[src/rtl/switch_poller.sv]
// -----------------------------------------------------------------------------
// switch_poller
//
// Periodically polls an Avalon-MM parallel-input slave for edge events and
// presents each event to a consumer through a valid/ready record port.
// One poll reads edge_capture (address 3). If any bit is set, the poller reads
// the port levels (address 0), clears edge_capture with one all-ones write and
// holds the record until the consumer takes it.
//
// Parameters
//   WIDTH     width of the polled port and of the event vectors
//   POLL_DIV  clk cycles between poll starts (8..65535)
//
// Ports
//   clk            single clock, rising edge
//   reset          synchronous, active-high
//   m_address      slave register select (0 data, 2 irq_mask, 3 edge_capture)
//   m_chipselect   slave select
//   m_write_n      active-low write strobe
//   m_writedata    write data to slave
//   m_readdata     slave read data, valid the cycle after the read cycle
//   event_valid    event record available
//   event_ready    consumer accepts the record
//   event_changed  captured edge bits
//   event_level    port levels read after the capture
//   busy           high whenever the poller is not in IDLE
//   irq            (SWITCH_POLLER_IRQ_EN only) level interrupt from the slave
//
// Configuration
//   SWITCH_POLLER_IRQ_EN  when defined, adds the irq input. The interrupt mask
//                         is written to all-ones once after reset, and an
//                         asserted irq starts a poll without waiting for the
//                         timer.
// -----------------------------------------------------------------------------
module switch_poller #(
  parameter int WIDTH    = 10,
  parameter int POLL_DIV = 1000
) (
  input  logic             clk,
  input  logic             reset,
`ifdef SWITCH_POLLER_IRQ_EN
  input  logic             irq,
`endif
  output logic [1:0]       m_address,
  output logic             m_chipselect,
  output logic             m_write_n,
  output logic [WIDTH-1:0] m_writedata,
  input  logic [WIDTH-1:0] m_readdata,
  output logic             event_valid,
  input  logic             event_ready,
  output logic [WIDTH-1:0] event_changed,
  output logic [WIDTH-1:0] event_level,
  output logic             busy
);

  localparam logic [15:0] RELOAD = 16'(POLL_DIV - 1);

  typedef enum logic [2:0] {
    IDLE,
    RD_CAP,
    WT_CAP,
    RD_LVL,
    WT_LVL,
    WR_CLR,
    PRESENT
`ifdef SWITCH_POLLER_IRQ_EN
    , WR_MASK
`endif
  } state_t;

  state_t      state;
  logic [15:0] poll_cnt;
  logic        poll_start;

`ifdef SWITCH_POLLER_IRQ_EN
  logic mask_pending;

  // An asserted interrupt starts a poll early; the timer remains a fallback.
  always_comb begin
    poll_start = (poll_cnt == 16'd0) || irq;
  end
`else
  always_comb begin
    poll_start = (poll_cnt == 16'd0);
  end
`endif

  // All bus outputs are registered. They are loaded on the edge that enters a
  // bus state, so they are valid for exactly the cycle spent in that state.
  // By default every edge returns the bus to idle, so each bus cycle lasts
  // exactly one clock. The poll counter runs only in IDLE and is reloaded
  // whenever IDLE is entered or left.
  always_ff @(posedge clk) begin
    if (reset) begin
      state         <= IDLE;
      poll_cnt      <= RELOAD;
      m_address     <= 2'd0;
      m_chipselect  <= 1'b0;
      m_write_n     <= 1'b1;
      m_writedata   <= '0;
      event_valid   <= 1'b0;
      event_changed <= '0;
      event_level   <= '0;
      busy          <= 1'b0;
`ifdef SWITCH_POLLER_IRQ_EN
      mask_pending  <= 1'b1;
`endif
    end else begin
      m_address    <= 2'd0;
      m_chipselect <= 1'b0;
      m_write_n    <= 1'b1;
      m_writedata  <= '0;

      case (state)
        IDLE: begin
`ifdef SWITCH_POLLER_IRQ_EN
          if (mask_pending) begin
            // One-time unmask of every slave interrupt before polling begins.
            state        <= WR_MASK;
            busy         <= 1'b1;
            mask_pending <= 1'b0;
            m_address    <= 2'd2;
            m_chipselect <= 1'b1;
            m_write_n    <= 1'b0;
            m_writedata  <= '1;
          end else
`endif
          if (poll_start) begin
            state        <= RD_CAP;
            busy         <= 1'b1;
            poll_cnt     <= RELOAD;
            m_address    <= 2'd3;
            m_chipselect <= 1'b1;
          end else begin
            poll_cnt <= poll_cnt - 16'd1;
          end
        end

        RD_CAP: state <= WT_CAP;

        WT_CAP: begin
          event_changed <= m_readdata;
          if (m_readdata != '0) begin
            state        <= RD_LVL;
            m_address    <= 2'd0;
            m_chipselect <= 1'b1;
          end else begin
            state    <= IDLE;
            busy     <= 1'b0;
            poll_cnt <= RELOAD;
          end
        end

        RD_LVL: state <= WT_LVL;

        WT_LVL: begin
          // The slave clear is whole-register. Edges that land between the
          // capture read and this write are lost by design.
          event_level  <= m_readdata;
          state        <= WR_CLR;
          m_address    <= 2'd3;
          m_chipselect <= 1'b1;
          m_write_n    <= 1'b0;
          m_writedata  <= '1;
        end

        WR_CLR: begin
          state       <= PRESENT;
          event_valid <= 1'b1;
        end

        PRESENT: begin
          if (event_ready) begin
            state       <= IDLE;
            event_valid <= 1'b0;
            busy        <= 1'b0;
            poll_cnt    <= RELOAD;
          end
        end

`ifdef SWITCH_POLLER_IRQ_EN
        WR_MASK: begin
          state    <= IDLE;
          busy     <= 1'b0;
          poll_cnt <= RELOAD;
        end
`endif

        default: begin
          state       <= IDLE;
          busy        <= 1'b0;
          event_valid <= 1'b0;
          poll_cnt    <= RELOAD;
        end
      endcase
    end
  end

endmodule

[config.mk]
export PLATFORM = asap7
export DESIGN_NAME = switch_poller
export DESIGN_NICKNAME = d
export VERILOG_FILES = /design/src/rtl/switch_poller.sv
export SDC_FILE = /design/constraint.sdc
export NUM_CORES = 1
export LEC_CHECK = 0
export ABC_AREA = 1
export BUFFER_PORTS_ARGS = -buffer_cell BUFx2_ASAP7_75t_R
export CAP_MARGIN = 20
export CELL_PAD_IN_SITES_DETAIL_PLACEMENT = 0
export CELL_PAD_IN_SITES_GLOBAL_PLACEMENT = 1
export CORE_MARGIN = 3
export CORE_UTILIZATION = 44
export CORNER = TC
export CTS_CLUSTER_DIAMETER = 40
export DETAILED_ROUTE_END_ITERATION = 12
export GPL_TIMING_DRIVEN = 0
export MAX_ROUTING_LAYER = M5
export PLACE_DENSITY = 0.89
export SLEW_MARGIN = 25
export SYNTH_ARGS = -nofsm -noshare
export SYNTH_HDL_FRONTEND = slang
export SYNTH_SLANG_ARGS = --single-unit
[constraint.sdc]
# times in ps, capacitances in fF
create_clock -name clk -period 262 [get_ports clk]
set_clock_uncertainty 5 [all_clocks]
set_input_delay 52.4 -clock clk [delete_from_list [all_inputs] [get_ports clk]]
set_output_delay 52.4 -clock clk [all_outputs]
set_load 5 [all_outputs]
[asap7_excerpts/config.mk]
# Some lines of asap7/config.mk
# A value set with ?= is a default, which the design's own settings replace.
export DONT_USE_CELLS          = *x1p*_ASAP7* *xp*_ASAP7*
export DONT_USE_CELLS          += SDF* ICG*
export IO_PLACER_H             ?= M4
export IO_PLACER_V             ?= M5
export MIN_ROUTING_LAYER       ?= M2
export MIN_CLK_ROUTING_LAYER   ?= M4
export MAX_ROUTING_LAYER       ?= M7
[asap7_excerpts/tech.lef]
# Some lines of asap7/lef/asap7_tech_1x_201209.lef
LAYER M2
  TYPE ROUTING ;
  DIRECTION HORIZONTAL ;
  WIDTH 0.018 ;
  PITCH 0.045 0.036 ;
END M2
LAYER M3
  TYPE ROUTING ;
  DIRECTION VERTICAL ;
  PITCH 0.036 ;
  WIDTH 0.018 ;
END M3
LAYER M4
  TYPE ROUTING ;
  DIRECTION HORIZONTAL ;
  PITCH 0.048 ;
  WIDTH 0.024 ;
END M4
LAYER M5
  TYPE ROUTING ;
  DIRECTION VERTICAL ;
  PITCH 0.048 ;
  WIDTH 0.024 ;
END M5
LAYER M6
  TYPE ROUTING ;
  DIRECTION HORIZONTAL ;
  PITCH 0.064 ;
  WIDTH 0.032 ;
END M6
LAYER M7
  TYPE ROUTING ;
  DIRECTION VERTICAL ;
  PITCH 0.064 ;
  WIDTH 0.032 ;
  TYPE ROUTING ;
  DIRECTION VERTICAL ;
END M7
# Some lines of asap7/lef/asap7sc7p5t_28_R_1x_220121a.lef
SITE asap7sc7p5t
  CLASS CORE ;
  SIZE 0.054 BY 0.270 ;
END asap7sc7p5t
[asap7_excerpts/setRC.tcl]
# Some lines of asap7/setRC.tcl
# Resistance in kohm and capacitance in fF, per um of wire. Final timing uses extracted values instead.
set_layer_rc -layer M2 -resistance 4.62311E-02 -capacitance 1.84542E-01
set_layer_rc -layer M3 -resistance 3.63251E-02 -capacitance 1.53955E-01
set_layer_rc -layer M4 -resistance 2.03083E-02 -capacitance 1.89434E-01
set_layer_rc -layer M5 -resistance 1.93005E-02 -capacitance 1.71593E-01
set_layer_rc -layer M6 -resistance 1.18619E-02 -capacitance 1.76146E-01
set_layer_rc -layer M7 -resistance 1.25311E-02 -capacitance 1.47030E-01
set_wire_rc -signal -resistance 3.23151E-02 -capacitance 1.73323E-01
set_wire_rc -clock -resistance 5.13971E-02 -capacitance 1.44549E-01
[asap7_excerpts/cells.lib]
/* Excerpt of the cell library that the flow read, with its values unchanged. It holds, for a
   selection of cell families, the type with the most total area after synthesis of the first run.
   It also covers part of the worst setup path after layout of the first run. Delay tables are given
   for some arcs of that path. Of an arc's conditions, only those that set its delay on the path are
   kept. All files have the units and conditions of the first. Other cells, attributes and tables
   are omitted. */
/* asap7/lib/NLDM/asap7sc7p5t_AO_RVT_TT_nldm_211120.lib.gz */
library (asap7sc7p5t_AO_RVT_TT_nldm_211120) {
  delay_model : table_lookup;
  capacitive_load_unit (1,ff);
  leakage_power_unit : "1pW";
  time_unit : "1ps";
  voltage_unit : "1V";
  input_threshold_pct_fall : 50;
  input_threshold_pct_rise : 50;
  nom_temperature : 25;
  nom_voltage : 0.7;
  output_threshold_pct_fall : 50;
  output_threshold_pct_rise : 50;
  slew_lower_threshold_pct_fall : 10;
  slew_lower_threshold_pct_rise : 10;
  slew_upper_threshold_pct_fall : 90;
  slew_upper_threshold_pct_rise : 90;
  operating_conditions (PVT_0P7V_25C) {
    process : 1;
    temperature : 25;
    voltage : 0.7;
  }
  lu_table_template (delay_template_7x7_x1) {
    variable_1 : input_net_transition;
    variable_2 : total_output_net_capacitance;
  }
  cell (AOI21x1_ASAP7_75t_R) {
    area : 0.11664;
    leakage_power () {
      value : 126.959;
    }
    pin (Y) {
      direction : output;
      function : "(!A1 * !B) + (!A2 * !B)";
      timing () {
        related_pin : "B";
        timing_sense : negative_unate;
        timing_type : combinational;
        when : "(A1 * !A2)";
        cell_fall (delay_template_7x7_x1) {
          index_1 ("5, 10, 20, 40, 80, 160, 320");
          index_2 ("0.36, 0.72, 1.44, 2.88, 5.76, 11.52, 23.04");
          values ( \
            "5.66255, 6.61559, 8.50153, 12.1318, 19.261, 33.4237, 61.4772", \
            "7.20458, 8.33107, 10.2108, 13.9394, 21.1245, 35.29, 63.1798", \
            "9.29622, 10.8268, 13.32, 17.3159, 24.5138, 38.6495, 66.651", \
            "12.1319, 14.1958, 17.6991, 23.159, 31.7754, 45.9512, 73.7929", \
            "15.9794, 18.7919, 23.5678, 31.1132, 42.687, 60.04, 88.3349", \
            "21.3126, 25.0905, 31.4873, 41.7535, 57.5629, 81.4215, 116.768", \
            "28.3117, 33.3363, 41.7719, 55.6859, 77.2908, 110.072, 158.361" \
          );
        }
      }
    }
    pin (A1) {
      direction : input;
      capacitance : 1.11252;
    }
    pin (A2) {
      direction : input;
      capacitance : 0.963289;
    }
    pin (B) {
      direction : input;
      capacitance : 1.13437;
    }
  }
}
/* asap7/lib/NLDM/asap7sc7p5t_OA_RVT_TT_nldm_211120.lib.gz */
library (asap7sc7p5t_OA_RVT_TT_nldm_211120) {
  cell (OA21x2_ASAP7_75t_R) {
    area : 0.10206;
    leakage_power () {
      value : 177.822;
    }
    pin (Y) {
      direction : output;
      function : "(A1 * B) + (A2 * B)";
    }
    pin (A1) {
      direction : input;
      capacitance : 0.554684;
    }
    pin (A2) {
      direction : input;
      capacitance : 0.584891;
    }
    pin (B) {
      direction : input;
      capacitance : 0.572654;
    }
  }
}
/* asap7/lib/NLDM/asap7sc7p5t_SEQ_RVT_TT_nldm_220123.lib */
library (asap7sc7p5t_SEQ_RVT_TT_nldm_220123) {
  lu_table_template (delay_template_7x7) {
    variable_1 : input_net_transition;
    variable_2 : total_output_net_capacitance;
  }
  cell (DFFHQNx1_ASAP7_75t_R) {
    area : 0.2916;
    leakage_power () {
      value : 229.737;
    }
    pin (QN) {
      direction : output;
      function : "IQN";
    }
    pin (CLK) {
      direction : input;
      capacitance : 0.474736;
    }
    pin (D) {
      direction : input;
      capacitance : 0.558822;
    }
    ff (IQN,IQNN) {
      clocked_on : "CLK";
      next_state : "!D";
    }
  }
  cell (DFFHQNx2_ASAP7_75t_R) {
    area : 0.30618;
    pin (QN) {
      direction : output;
      function : "IQN";
      timing () {
        related_pin : "CLK";
        timing_sense : non_unate;
        timing_type : rising_edge;
        cell_fall (delay_template_7x7) {
          index_1 ("5, 10, 20, 40, 80, 160, 320");
          index_2 ("1.44, 2.88, 5.76, 11.52, 23.04, 46.08, 92.16");
          values ( \
            "56.9558, 62.9899, 72.3888, 86.116, 108.148, 147.468, 223.07", \
            "58.7106, 64.7409, 74.138, 87.8668, 109.908, 149.25, 224.819", \
            "62.0202, 68.0518, 77.445, 91.1746, 113.219, 152.559, 228.128", \
            "67.6857, 73.7106, 83.1076, 96.8401, 118.874, 158.205, 233.794", \
            "75.4957, 81.5261, 90.9239, 104.661, 126.75, 166.058, 241.624", \
            "85.8979, 91.923, 101.313, 115.049, 137.086, 176.45, 252.002", \
            "99.8237, 105.834, 115.222, 128.96, 151.034, 190.395, 266.077" \
          );
        }
      }
    }
    pin (CLK) {
      direction : input;
      capacitance : 0.474859;
    }
    pin (D) {
      direction : input;
      capacitance : 0.559029;
    }
    ff (IQN,IQNN) {
      clocked_on : "CLK";
      next_state : "!D";
    }
  }
}
/* asap7/lib/NLDM/asap7sc7p5t_SIMPLE_RVT_TT_nldm_211120.lib.gz */
library (asap7sc7p5t_SIMPLE_RVT_TT_nldm_211120) {
  lu_table_template (delay_template_7x7_x1) {
    variable_1 : input_net_transition;
    variable_2 : total_output_net_capacitance;
  }
  cell (NAND2x2_ASAP7_75t_R) {
    area : 0.1458;
    pin (Y) {
      direction : output;
      function : "(!A) + (!B)";
      timing () {
        related_pin : "A";
        timing_sense : negative_unate;
        timing_type : combinational;
        cell_rise (delay_template_7x7_x1) {
          index_1 ("5, 10, 20, 40, 80, 160, 320");
          index_2 ("1.44, 2.88, 5.76, 11.52, 23.04, 46.08, 92.16");
          values ( \
            "10.308, 13.3441, 19.0595, 30.568, 53.4593, 99.1586, 190.513", \
            "12.0015, 14.9962, 20.89, 32.3737, 55.2773, 100.898, 192.259", \
            "15.6461, 18.69, 24.5359, 36.0475, 58.9927, 104.532, 195.885", \
            "21.1904, 25.2834, 32.0861, 43.7188, 66.3631, 112.205, 203.298", \
            "28.903, 34.6813, 43.8463, 58.3173, 81.7271, 126.992, 217.873", \
            "40.2223, 47.9293, 60.3941, 80.5302, 110.895, 157.637, 248.58", \
            "56.9282, 67.1518, 84.3181, 111.403, 153.341, 214.891, 310.729" \
          );
        }
      }
    }
    pin (A) {
      direction : input;
      capacitance : 1.92205;
    }
    pin (B) {
      direction : input;
      capacitance : 2.03952;
    }
  }
}
== After elaboration in Yosys (flattened, before gate mapping) ==
Cells that the tools add are included.
Cells by class
  add/sub/neg operators: 1
  equal/unequal tests: 9
  muxes and demuxes: 20
  bitwise operators: 2
  reduce and logical (&&, ||, !) cells: 9
Operators by type and width (count)
  16-bit one-hot mux with 4 select lines: 1
  16-bit 2-to-1 mux: 3
  3-bit one-hot mux with 7 select lines: 1
  16-bit logical NOT: 1
  16-bit by 1-bit subtractor with 16-bit output, second input constant: 1
  10-bit 2-to-1 mux: 1
  10-bit nonzero test: 1
  3-bit equality test, second input constant: 3
  3-bit by 2-bit equality test with 1-bit output, second input constant: 2
  1-bit 2-to-1 mux: 6
  3-bit 2-to-1 mux: 2
  2-bit != test, second input constant: 3
  1-bit one-hot mux with 3 select lines: 2
  5-bit OR reduction: 1
  2-bit 2-to-1 mux: 2
  1-bit one-hot mux with 4 select lines: 1
  2-bit one-hot mux with 2 select lines: 1
  2-bit AND reduction: 2
  4-bit AND reduction: 1
  4-bit OR reduction: 1
  3-bit by 1-bit equality test with 1-bit output, second input constant: 1
  3-bit logical NOT: 1
  3-bit AND reduction: 1
  1-bit inverter: 2
Word-level totals
  bits in registers: 55
  output and inout bits: 36
  word-level logic and storage cells: 51

== Depth between registers and ports, before layout ==
Gate-level depths: netlist of the first run.
  depth after elaboration: 4
  depth in mapped cells: 9
  gate-level depth less buffers: 8

== Worst setup path before layout of the first run ==
Ideal clock, no wire load.
  path kind: flip-flop to flip-flop
  from: register state[1]
  to: register poll_cnt[12]
  data arrival time: 226.0 ps
  required time: 235.7 ps
  path slack: 9.7 ps
  stages on the path, launching flop included: 7
  path buffers: 0
  period minus slack after synthesis: 252.3 ps
  path through: DFFHQNx1 -> INVx1 -> NOR2x1 -> OAI21x1 -> INVx3 -> OAI21x1 -> AOI21x1
Between the ends
  longest elaborated chain between the ends: 4
RTL lines
  start, declared: line 71  | state_t state;
  start signal, assigned: line 95  | state <= IDLE;
  start signal, assigned: line 129  | state <= RD_CAP;
  start signal, assigned: line 139  | RD_CAP: state <= WT_CAP;
  branches (longest 4 deep; another with 16-bit one-hot mux with 4 select lines)
  end signal, assigned: line 135  | poll_cnt <= poll_cnt - 16'd1;
  end, declared: line 72  | logic [15:0] poll_cnt;
Parallel ways; which one is timed is not known.
A chain may end at the register's enable or synchronous reset.

== Final worst setup path of the first run ==
  from: register state[0]
  to: register poll_cnt[1]
The elaborated chain is that of the path after synthesis.

== Cells and area after synthesis of the first run, for the excerpt's cell types ==
Instances and area
  DFFHQNx1: count 45, total area 13.122 µm²
  OA21x2: count 24, total area 2.449 µm²
  AOI21x1: count 20, total area 2.333 µm²
  NAND2x2: count 3, total area 0.437 µm²
  other types (22): count 185, total area 15.921 µm²
  all cells: count 277, total area 34.263 µm²

== Slew, load and delay along the final worst setup path of the first run ==
Loads are pin plus wire capacitance. Wire resistance can move a delay away from a plain table lookup.
Start of the path
  path kind: flip-flop to flip-flop
  clock arrival at the launching flip-flop: 56.9 ps
Arc by arc
  DFFHQNx2: pins CLK->QN, edge in and out rise->fall, input wire delay 0.0 ps, input transition 45.1 ps, load 3.73 fF, cell delay 77.2 ps
  NAND2x2: pins A->Y, edge in and out fall->rise, input wire delay 0.6 ps, input transition 34.5 ps, load 4.02 fF, cell delay 25.9 ps
  NOR2x2: pins A->Y, edge in and out rise->fall, input wire delay 0.4 ps, input transition 29.3 ps, load 2.51 fF, cell delay 18.1 ps
  INVx2: pins A->Y, edge in and out fall->rise, input wire delay 0.2 ps, input transition 18.2 ps, load 1.76 fF, cell delay 11.3 ps
  AOI21x1: pins B->Y, edge in and out rise->fall, input wire delay 0.1 ps, input transition 12.7 ps, load 3.58 fF, cell delay 16.5 ps
  NOR2x2: pins B->Y, edge in and out fall->rise, input wire delay 0.3 ps, input transition 30.0 ps, load 9.19 fF, cell delay 31.0 ps
  BUFx12f: pins A->Y, edge in and out rise->rise, input wire delay 1.3 ps, input transition 49.1 ps, load 7.87 fF, cell delay 26.8 ps
  OAI21x1: pins B->Y, edge in and out rise->fall, input wire delay 2.4 ps, input transition 14.9 ps, load 1.43 fF, cell delay 13.3 ps
  NAND3x1: pins A->Y, edge in and out fall->rise, input wire delay 0.1 ps, input transition 18.3 ps, load 0.69 fF, cell delay 14.0 ps
At the end point
  data arrival time: 296.6 ps
  required time: 298.0 ps
  path slack: 1.4 ps

==> results of run 1 <==
stage by stage:
stage | instances | TNS (ps) | cell area (sq um) | setup slack, ps
2_1_floorplan | 277 | 0 | 34.3 | 9.72
3_3_place_gp | 386 | -112 | 39.5 | -18.5
3_5_place_dp | 386 | -127 | 39.5 | -19.6
4_1_cts | 401 | -5.19 | 41.4 | -2.11
5_1_grt | 414 | -33.4 | 42.7 | -7.94
6_report | 414 | 0 | 42.7 | 1.38
logic make-up after synthesis:
family | synth area share
AO/OA/AOI/OAI | 0.278
flip-flops | 0.383
buffers and inverters | 0.113
AND/OR/NAND/NOR | 0.221
XOR/XNOR | 0.00468
repair_timing:
action,4_1_cts,5_1_grt
setup buffers,7,12
hold buffers,0,0
endpoints found under the setup margin,17,26
resized for setup,3,5
pin swaps,2,14
cloned,0,1
flip-flops by register name, summed over array words and instances (netlist names):
signal	cells
m_chipselect	1
event_changed	10
event_level	10
event_valid	1
state	3
m_address	1
m_write_n	1
busy	1
poll_cnt	16
m_writedata	1
layer usage:
metal | vias to the layer above | global-route usage | share of wire
M7 | - | - | 0
M1 | 1023 | - | -
M4 | 34 | 0.00943 | 0.062
M3 | 106 | 0.0680 | 0.43
M6 | 0 | - | 0
M2 | 1220 | 0.0893 | 0.43
M5 | 0 | 0.0204 | 0.073
worst register-to-register path, stage delays in order, from the launching register on:
cell,delay [ps]
DFFHQNx2,77
NAND2x2,27
NOR2x2,19
INVx2,12
AOI21x1,17
NOR2x2,31
BUFx12f,28
OAI21x1,16
NAND3x1,14
worst max-delay path by stage:
stage                        startpoint                        end  slack (ps)  depth (start not counted)
2_1_floorplan     state[1]$_SDFFE_PP0P_  poll_cnt[12]$_SDFFE_PP0P_          10                          6
3_3_place_gp      state[1]$_SDFFE_PP0P_   poll_cnt[3]$_SDFFE_PP0P_         -19                          6
3_5_place_dp      state[1]$_SDFFE_PP0P_  poll_cnt[10]$_SDFFE_PP0P_         -20                          6
4_1_cts        poll_cnt[3]$_SDFFE_PP0P_  poll_cnt[13]$_SDFFE_PP0P_          -2                          7
5_1_grt           state[0]$_SDFFE_PP0P_   poll_cnt[1]$_SDFFE_PP1P_          -8                          8
6_report          state[0]$_SDFFE_PP0P_   poll_cnt[1]$_SDFFE_PP1P_           1                          8
placed cells by master, fill, tap and decap left out, drive strengths merged, types with 2 or more instances in the layout:
cell type,n
AND2,5
AND3,3
AO21,18
AO22,10
AOI21,20
BUF,92
DFFHQN,45
INV,51
NAND2,28
NAND3,5
NOR2,29
NOR3,2
OA21,24
OAI21,15
OR3,2
layout make-up:
class | count | area share
plain buffers | 18 | 0.0372
clock buffers | 7 | 0.0236
clock inverters | 1 | 0.00273
inverters | 50 | 0.0539
multi-input cells | 164 | 0.408
flip-flops and latches | 45 | 0.308
well taps | 62 | 0.0423
repair buffers | 67 | 0.124
report_power, final:
part	switching [mW]	internal (mW)	leakage, nW
sequential	0.00126	0.203	9.91
combinational	0.0131	0.00968	34.6
clock	0.0713	0.0760	1.52
total	0.0856	0.288	46.1
==> impl_table.tex, run 1 <==
\begin{tabular}{lr}
\hline
Metric & Value \\
\hline
\multicolumn{2}{l}{\textbf{Timing}} \\
Tightest hold margin & 5.94 ps \\
Achievable Freq & approximately 3.8 GHz \\
Slew Limit Fails & 0 \\
Min cycle time layout & roughly 260 ps \\
Final setup fails & 0 \\
Relative max-transition margin & 0.758 \\
Setup repair after global routing missed its margin & true \\
Final Hold Violating Endpoints & 0 \\
Slew at the pin closest to its max-slew limit & about 77 ps \\
Final cycle utilization of the critical path & 0.995 \\
\multicolumn{2}{l}{\textbf{Floorplan}} \\
Die area & 220 sq um \\
I/O pin total & 49 \\
Die H & 14.8 um \\
Starting density of the core & 0.468 \\
Number of rows created at floorplan & 31 \\
Die outline width & 14.8 um \\
Area of the core & 73.2 sq um \\
\multicolumn{2}{l}{\textbf{Power}} \\
Pleak & 46.1 nW \\
Worst vdd rail ir drop & 3.11 mV \\
Power density over cell area & 8760 mW/mm\^{}2 \\
Tot Pwr & 0.374 mW \\
\multicolumn{2}{l}{\textbf{Synthesis}} \\
Post-Syn Area per Cell & 0.124 sq um \\
Asr flop ratio synth & 0 \\
Ys Warns & 1 \\
Post-synth top cells & 46 x INVx1, 45 x DFFHQNx1, 25 x NAND2x1 \\
Cell variety after synth & 26 \\
Library cell with the highest instance count after synthesis & INVx1 \\
Fraction of synthesized cell area taken by the top area cell type & 0.383 \\
Mapped Cells & 277 \\
Register bit total from synthesis & 45 \\
Top cells by area in the synthesized netlist & DFFHQNx1 38\%, OA21x2 7.1\%, AOI21x1 6.8\% \\
Most frequently used flop master after synthesis & DFFHQNx1 \\
Syn nets & 290 \\
Top cell type by total area after synthesis & DFFHQNx1 \\
Sequential area share after synthesis & 0.383 \\
Cell area after synthesis & 34.3 sq um \\
\multicolumn{2}{l}{\textbf{GRT}} \\
Wire length of the first global-routing pass & 1.11 mm \\
Largest net degree at the start of global routing & 16 \\
Gr usage total & 0.0498 \\
Global route overflow & 0 \\
Via count of the first global-routing pass & between 2000 and 2500 \\
\multicolumn{2}{l}{\textbf{Route}} \\
Routed wire length & between 700 and 800 um \\
Routed length on M2 & roughly 310 um \\
Total M4 wirelength after detailed routing & around 45 um \\
Via Count & 2383 \\
Sum of M3 wire segment lengths after detailed routing & between 300 and 400 um \\
First-pass detailed-route iteration total & 4 \\
Remaining DRCs & 0 \\
Average wire length per cell after detail routing & 1.76 um \\
Final ANT Viol Nets & 0 \\
Via density per instance & 5.76 \\
Initial drt markers & 24 \\
\multicolumn{2}{l}{\textbf{Layout}} \\
Ant diodes & 0 \\
Final core utilization & 0.583 \\
Fraction of layout instances using a drive strength above 1 & 0.406 \\
Sequential cell area & 13.2 sq um \\
Area of the multi-input gates & 17.4 sq um \\
Area overhead of the layout relative to synthesis & 24.6\% \\
Net count of the finished layout & around 360 \\
Fillcell total & 391 \\
\multicolumn{2}{l}{\textbf{Critical path}} \\
Reg2reg end & poll\_cnt[1]\$\_SDFFE\_PP1P\_ \\
Required time of the critical path & $\sim$300 ps \\
Slack of the worst reg-to-reg path & 1 ps \\
Critical path buffers and inverters & 2 \\
CP Data Arrival Time & just under 300 ps \\
Cell family with the largest share of critical-path delay & simple AND/OR/NAND/NOR gates \\
Critical Path, Cell by Cell & NAND2x2 -> NOR2x2 -> INVx2 -> AOI21x1 -> NOR2x2 -> BUFx12f -> OAI21x1 -> NAND3x1 \\
Cell repeated most along the worst path & NOR2x2 \\
Critical path class & flip-flop to flip-flop \\
Max stage delay cell, worst path & DFFHQNx2 \\
Path depth of the worst reg2reg path & 8 \\
Top fanout value on the critical path & 7 \\
Maximum single-stage delay on the critical path & slightly below 80 ps \\
Kind of end point of the critical path & flip-flop \\
R2R Path Start & state[0]\$\_SDFFE\_PP0P\_ \\
Worst setup SP type & flip-flop \\
\multicolumn{2}{l}{\textbf{Min path}} \\
Worst hold path class & primary input to flip-flop \\
Worst hold start & m\_readdata[4] \\
Sink of the worst hold path & event\_level[4]\$\_SDFFE\_PP0P\_ \\
Min-Delay Path Depth & 2 \\
\multicolumn{2}{l}{\textbf{CTS}} \\
CTS Sinks & 45 \\
Number of buffers created by CTS & 5 \\
Buffer cell driving the clock tree root & BUFx2 \\
Clock-pin slew on the worst setup and hold paths & 45 ps \\
Clock tree from TritonCTS & built \\
Max H-tree Level & 2 \\
Max Buffers Root-to-Sink & 2 \\
Clock insertion delay at the later pin of the skew report & 57 ps \\
\multicolumn{2}{l}{\textbf{Placed design}} \\
Input/output buffers & 47 \\
Half-perimeter wire length after detailed placement & 566 um \\
Routability-driven placement congestion ratio & around 0.57 \\
\multicolumn{2}{l}{\textbf{Job}} \\
Max-cap violations & 0 \\
\multicolumn{2}{l}{\textbf{Outcome}} \\
Result of the run & complete, no violations \\
\hline
\end{tabular}
(Power assumes the default switching activity.)
==> run 2, diff against run 1 <==
- ABC_AREA: 1 -> unset
- CORE_UTILIZATION: 44 -> 43
- MAX_ROUTING_LAYER: M5 -> unset
- PLACE_DENSITY: 0.89 -> 0.88
==> run 2 against run 1 <==
Net effect:
- clock-buffer cell count is 1 lower
- via count is 2.3% lower
- global-route usage down 1.1 points
- power shrank 13%
- area after synthesis down 9.7%
- critical path type unchanged
- largest cell class unchanged
==> impl_table.tex, run 2 <==
\begin{tabular}{lr}
\hline
Metric & Value \\
\hline
\multicolumn{2}{l}{\textbf{Critical path}} \\
Required time of the critical path & 302 ps \\
Worst setup SP type & flip-flop \\
End point of the critical path & m\_chipselect\$\_SDFF\_PP0\_ \\
Reg2reg end & m\_chipselect\$\_SDFF\_PP0\_ \\
Slack of the worst reg-to-reg path & around 3.6 ps \\
Critical path class & flip-flop to flip-flop \\
CP Data Arrival Time & 298 ps \\
Path depth of the worst reg2reg path & 6 \\
Kind of end point of the critical path & flip-flop \\
R2R Path Start & poll\_cnt[1]\$\_SDFFE\_PP1P\_ \\
Top fanout value on the critical path & 9 \\
Origin of the worst setup path & poll\_cnt[1]\$\_SDFFE\_PP1P\_ \\
\multicolumn{2}{l}{\textbf{Synthesis}} \\
Sequential area share after synthesis & 0.424 \\
Cell area after synthesis & roughly 31 sq um \\
Syn nets & 262 \\
Fraction of synthesized cell area taken by the top area cell type & 0.424 \\
Post-Syn Area per Cell & around 0.12 sq um \\
Most frequently used flop master after synthesis & DFFHQNx1 \\
Post-synth top cells & 49 x INVx1, 45 x DFFHQNx1, 25 x AO21x1 \\
Top cells by area in the synthesized netlist & DFFHQNx1 42\%, AO21x1 7.1\%, INVx1 6.9\% \\
Asr flop ratio synth & 0 \\
Top cell type by total area after synthesis & DFFHQNx1 \\
Mapped Cells & 249 \\
Ys Warns & 1 \\
Cell variety after synth & 27 \\
Library cell with the highest instance count after synthesis & INVx1 \\
Register bit total from synthesis & 45 \\
\multicolumn{2}{l}{\textbf{Layout}} \\
Area overhead of the layout relative to synthesis & 21.3\% \\
Fraction of layout instances using a drive strength above 1 & 0.438 \\
Top flop regs & poll\_cnt (16), event\_changed (10), event\_level (10) \\
Net count of the finished layout & 325 \\
Sequential cell area & 13.1 sq um \\
Fillcell total & $\sim$370 \\
Ant diodes & 0 \\
Flip-flop count of the largest register, all copies and words added & 16 \\
Area of the multi-input gates & between 10 and 15 sq um \\
Most frequent cells in the layout & 71 x BUFx2, 48 x INVx1, 44 x DFFHQNx1 \\
Most common library cell in the layout ignoring fill and taps & BUFx2 \\
Layout Cells excl Fill & between 300 and 400 \\
Register with the most flip-flops & poll\_cnt \\
\multicolumn{2}{l}{\textbf{Job}} \\
Max-cap violations & 0 \\
\multicolumn{2}{l}{\textbf{GRT}} \\
Global route overflow & 0 \\
Gr usage total & 0.0391 \\
Wire length of the first global-routing pass & 1.06 mm \\
Largest net degree at the start of global routing & 15 \\
Via count of the first global-routing pass & 2093 \\
\multicolumn{2}{l}{\textbf{Floorplan}} \\
I/O pin total & 49 \\
Starting density of the core & 0.453 \\
Die area & between 200 and 250 sq um \\
Die outline width & around 14 um \\
Area of the core & between 60 and 70 sq um \\
Number of rows created at floorplan & 30 \\
Die H & roughly 14 um \\
\multicolumn{2}{l}{\textbf{CTS}} \\
CTS Sinks & 45 \\
Hold Buf Count CTS & 0 \\
Clock insertion delay at the later pin of the skew report & roughly 57 ps \\
Number of buffers created by CTS & 5 \\
Clock-pin slew on the worst setup and hold paths & 43 ps \\
Max H-tree Level & 2 \\
Buffer cell driving the clock tree root & BUFx2 \\
Max Buffers Root-to-Sink & 2 \\
Clock tree from TritonCTS & built \\
\multicolumn{2}{l}{\textbf{Power}} \\
Power density over cell area & 8650 mW/mm\^{}2 \\
Pleak & 38.8 nW \\
Worst vdd rail ir drop & 2.00 mV \\
\multicolumn{2}{l}{\textbf{Timing}} \\
Achievable Freq & 3.87 GHz \\
Setup repair after global routing missed its margin & true \\
Final cycle utilization of the critical path & 0.986 \\
Total Neg Setup Slack & 0 ps \\
Final setup fails & 0 \\
Final Hold Violating Endpoints & 0 \\
Min cycle time layout & 258 ps \\
Slew Limit Fails & 0 \\
Relative max-transition margin & 0.827 \\
Tightest hold margin & 7.99 ps \\
Slew at the pin closest to its max-slew limit & 55.3 ps \\
\multicolumn{2}{l}{\textbf{Route}} \\
Initial drt markers & 66 \\
Final ANT Viol Nets & 0 \\
First-pass detailed-route iteration total & 4 \\
Via Count & 2329 \\
Remaining DRCs & 0 \\
Average wire length per cell after detail routing & 1.80 um \\
Routed wire length & 670 um \\
Via density per instance & 6.24 \\
\multicolumn{2}{l}{\textbf{Placed design}} \\
Half-perimeter wire length after detailed placement & 526 um \\
Routability-driven placement congestion ratio & 0.507 \\
\# placed instances & 356 \\
Input/output buffers & 47 \\
\multicolumn{2}{l}{\textbf{Outcome}} \\
Result of the run & complete, no violations \\
\multicolumn{2}{l}{\textbf{Min path}} \\
Worst hold path class & primary input to flip-flop \\
Min-Delay Path Depth & 2 \\
\hline
\end{tabular}
run 2: changes by cell type after synthesis, moves of 4 or more:
cell,previous run,this run
OR2x2,0,16
AND3x1,3,12
AOI21x1,20,1
OR3x1,2,9
OA21x2,24,8
NOR2x2,5,1
OAI21x1,15,0
AO21x1,18,25
OA211x2,1,11
NAND3x1,5,0
NAND2x1,25,8
AND4x1,0,6
NOR2x1,24,4
run 2: area by class of cell:
type	instances	area share
multi-input combinational	135	0.378
sequential	45	0.350
timing repair buffer	56	0.112
inverter	49	0.0575
tap	60	0.0466
buffer	20	0.0396
clock buffer	6	0.0117
clock inverter	2	0.00466
run 2: cells by family (layout without fill, tap and decap cells):
family / count (synthesis) / after routing / synth area share
and+or+nand+nor: 70 / 70 / 0.227
buffers and inverters: 69 / 133 / 0.117
AOI/OAI and AO/OA: 65 / 65 / 0.231
DFF: 45 / 45 / 0.424
run 2: metrics by stage:
step                power [mW]  area, sq um  setup slack (ps)  utilization
floorplan                0.231         30.9              8.35            -
global placement         0.237         36.1             -19.2        0.529
detailed placement       0.237         36.1             -20.6        0.529
CTS                      0.326         37.3             0.271        0.546
global route             0.335         37.5             -2.97        0.550
finish                   0.325         37.5              3.57        0.550
run 2: how the worst min path moves through the flow:
stage | endpoint | slack, ps | from
floorplan | poll_cnt[15]$_SDFFE_PP0P_ | 47 | poll_cnt[15]$_SDFFE_PP0P_
CTS | event_level[6]$_SDFFE_PP0P_ | 6 | m_readdata[6]
global route | event_level[0]$_SDFFE_PP0P_ | 3 | m_readdata[0]
detailed placement | poll_cnt[15]$_SDFFE_PP0P_ | 49 | poll_cnt[15]$_SDFFE_PP0P_
finish | event_level[2]$_SDFFE_PP0P_ | 8 | m_readdata[2]
global placement | poll_cnt[15]$_SDFFE_PP0P_ | 49 | poll_cnt[15]$_SDFFE_PP0P_
run 2: per-layer routing:
metal / share of wire / global-route usage / vias up / wire length (um)
M4: 0.11 / 0.0185 / 17 / 72
M1: - / - / 950 / -
M6: 0 / 0 / 0 / 0
M5: 0.028 / 0.0125 / 0 / 19
M3: 0.41 / 0.0629 / 117 / 274
M7: 0 / 0 / - / 0
M2: 0.45 / 0.0980 / 1245 / 304
run 2: where the power goes:
group | internal [mW] | leakage, nW | total [mW] | switching, mW
combinational | 0.0109 | 28.3 | 0.0228 | 0.0119
sequential | 0.204 | 9.86 | 0.206 | 0.00189
clock | 0.0274 | 0.614 | 0.0959 | 0.0685
run 2: what timing repair did:
| action | in CTS | in global routing |
|---|---|---|
| setup buffers | 6 | 3 |
| resized for setup | 0 | 2 |
| endpoints found under the hold margin | 0 | 0 |
| pin swaps | 1 | 0 |
| endpoints found under the setup margin | 6 | 26 |
run 2: worst max-delay path: stages, from the launching register on:
cell and delay, ps:
DFFHQNx1 66, AND3x1 29, BUFx3 26, AND4x2 45, OR2x2 25, AO22x1 25
AND3x1 25
==> run 3, diff against run 2 <==
- SETUP_SLACK_MARGIN: unset -> 50.0
==> run 3 against run 2 <==
Net effect:
- hold slack worse by 2.7 ps
- final cell count grew 8.8%
- core utilization rose by 8.6 points
- die area unchanged
- global-route usage rose by 0.19 points
- sequential power barely moved
- combinational power up 19%
- setup slack better by 8.1 ps
- routed wire length up 12%
- largest cell class unchanged
- largest power group unchanged
==> impl_table.tex, run 3 (synthesis gave the netlist of run 2 again) <==
\begin{tabular}{lr}
\hline
Metric & Value \\
\hline
\multicolumn{2}{l}{\textbf{Outcome}} \\
Result of the run & complete, no violations \\
\multicolumn{2}{l}{\textbf{Critical path}} \\
Slack of the worst reg-to-reg path & 12 ps \\
Max stage delay cell, worst path & DFFHQNx2 \\
Critical path class & flip-flop to flip-flop \\
Critical Path, Cell by Cell & OR2x2 -> AO21x2 -> NAND3x2 -> OA21x2 -> OA33x2 \\
Reg2reg end & poll\_cnt[6]\$\_SDFFE\_PP1P\_ \\
R2R Path Start & state[2]\$\_SDFFE\_PP0P\_ \\
Top fanout value on the critical path & 6 \\
Maximum single-stage delay on the critical path & 86 ps \\
Worst setup SP type & flip-flop \\
Critical path buffers and inverters & 0 \\
Required time of the critical path & 303 ps \\
CP Data Arrival Time & 291 ps \\
Kind of end point of the critical path & flip-flop \\
Path depth of the worst reg2reg path & 5 \\
Cell family with the largest share of critical-path delay & flip-flops \\
\multicolumn{2}{l}{\textbf{CTS}} \\
Clock insertion delay at the later pin of the skew report & about 57 ps \\
Max Buffers Root-to-Sink & 2 \\
Clock-pin slew on the worst setup and hold paths & 45 ps \\
Clock tree from TritonCTS & built \\
CTS Sinks & 45 \\
Max H-tree Level & 2 \\
Hold Buf Count CTS & 0 \\
Number of buffers created by CTS & 5 \\
Buffer cell driving the clock tree root & BUFx2 \\
\multicolumn{2}{l}{\textbf{Route}} \\
Final ANT Viol Nets & 0 \\
First-pass detailed-route iteration total & 2 \\
Initial drt markers & 40 \\
Remaining DRCs & 0 \\
Routed wire length & 748 um \\
Via density per instance & 6.12 \\
Average wire length per cell after detail routing & 1.84 um \\
Via Count & between 2000 and 2500 \\
\multicolumn{2}{l}{\textbf{Layout}} \\
Most common library cell in the layout ignoring fill and taps & BUFx3 \\
Area overhead of the layout relative to synthesis & 40.3\% \\
Most frequent cells in the layout & 74 x BUFx3, 45 x INVx1, 44 x DFFHQNx1 \\
Net count of the finished layout & 358 \\
Top flop regs & poll\_cnt (16), event\_changed (10), event\_level (10) \\
Ant diodes & 0 \\
Fraction of layout instances using a drive strength above 1 & 0.532 \\
Flip-flop count of the largest register, all copies and words added & 16 \\
Register with the most flip-flops & poll\_cnt \\
\multicolumn{2}{l}{\textbf{Min path}} \\
Worst hold path class & primary input to flip-flop \\
Worst hold start & m\_readdata[1] \\
Sink of the worst hold path & event\_level[1]\$\_SDFFE\_PP0P\_ \\
Min-Delay Path Depth & 2 \\
\multicolumn{2}{l}{\textbf{GRT}} \\
Global route overflow & 0 \\
Gr usage total & 0.0410 \\
Largest net degree at the start of global routing & 15 \\
Wire length of the first global-routing pass & 1.12 mm \\
Via count of the first global-routing pass & around 2100 \\
\multicolumn{2}{l}{\textbf{Timing}} \\
Setup repair after global routing missed its margin & true \\
Relative max-transition margin & 0.781 \\
Slew at the pin closest to its max-slew limit & 70.1 ps \\
Tightest hold margin & 5.34 ps \\
Total Neg Setup Slack & 0 ps \\
Final setup fails & 0 \\
Min cycle time layout & $\sim$250 ps \\
Final Hold Violating Endpoints & 0 \\
Slew Limit Fails & 0 \\
Final cycle utilization of the critical path & 0.955 \\
Achievable Freq & 4.00 GHz \\
\multicolumn{2}{l}{\textbf{Placed design}} \\
Half-perimeter wire length after detailed placement & 526 um \\
Routability-driven placement congestion ratio & 0.511 \\
Input/output buffers & 47 \\
\multicolumn{2}{l}{\textbf{Power}} \\
Worst vdd rail ir drop & 3.54 mV \\
Power density over cell area & 9210 mW/mm\^{}2 \\
Pleak & around 55 nW \\
\multicolumn{2}{l}{\textbf{Floorplan}} \\
Die H & roughly 14 um \\
Starting density of the core & 0.453 \\
Area of the core & 68.2 sq um \\
Number of rows created at floorplan & 30 \\
Die outline width & about 14 um \\
Die area & 210 sq um \\
I/O pin total & 49 \\
\multicolumn{2}{l}{\textbf{Job}} \\
Max-cap violations & 0 \\
\hline
\end{tabular}
## run 3: changes by cell type in the layout (fill, tap and decap cells not counted), moves of 2 or more
cell / before / now
INVx2: 1 / 4
INVx1: 48 / 45
AO22x1: 11 / 2
BUFx2: 71 / 20
BUFx24: 0 / 2
AND4x1: 6 / 4
AO22x2: 0 / 9
AND4x2: 2 / 4
BUFx3: 11 / 74
BUFx6f: 0 / 18
## run 3: layout make-up
type	count	area [sq um]
inverters	49	2.22
multi-input cells	137	14.8
plain buffers	20	1.94
flip-flops and latches	45	13.1
repair inverters	1	0.0583
clock buffers	8	1.31
well taps	60	1.75
repair buffers	86	8.18
fillers	339	24.8
## run 3: per-layer routing
layer  up-vias  global-route usage  wire length, um
M7           -                   0                0
M5           0              0.0104               18
M4          21              0.0168               72
M6           0                   0                0
M3         132              0.0719              331
M2        1313               0.101              327
M1        1019                   -                -
## run 3: what timing repair did
| action | in CTS | in global routing |
|---|---|---|
| setup buffers | 21 | 16 |
| gates cloned | 4 | 1 |
| endpoints found under the setup margin | 74 | 75 |
| resized for setup | 57 | 38 |
| pin swaps | 20 | 11 |
## run 3: worst reg2reg max path: stages, from the launching register on
cell	delay (ps)
DFFHQNx2	86
OR2x2	35
AO21x2	36
NAND3x2	29
OA21x2	27
OA33x2	24
## run 3: report_power, final
part	internal, mW	switching (mW)
registers	0.204	0.00136
clock network	0.0986	0.0687
logic	0.0133	0.0137
## run 3: how the worst max path moves through the flow
stage,start,endpoint,slack [ps],cells after the start
2_1_floorplan,poll_cnt[0]$_SDFFE_PP1P_,m_chipselect$_SDFF_PP0_,12,6
3_3_place_gp,m_readdata[6],poll_cnt[9]$_SDFFE_PP1P_,-19,6
3_5_place_dp,m_readdata[7],poll_cnt[6]$_SDFFE_PP1P_,-19,6
4_1_cts,poll_cnt[6]$_SDFFE_PP1P_,state[0]$_SDFFE_PP0P_,10,5
5_1_grt,poll_cnt[6]$_SDFFE_PP1P_,state[0]$_SDFFE_PP0P_,6,5
6_report,state[2]$_SDFFE_PP0P_,poll_cnt[6]$_SDFFE_PP1P_,12,5
## run 3: stage by stage
step | std cells | worst slack [ps] | area, sq um | util | power [mW]
floorplan | 249 | 11.9 | 31.1 | - | 0.231
global placement | 356 | -18.7 | 36.2 | 0.531 | 0.237
detailed placement | 356 | -18.9 | 36.2 | 0.531 | 0.237
CTS | 389 | 9.98 | 41.1 | 0.602 | 0.399
global route | 406 | 6.25 | 43.4 | 0.636 | 0.408
finish | 406 | 11.7 | 43.4 | 0.636 | 0.400
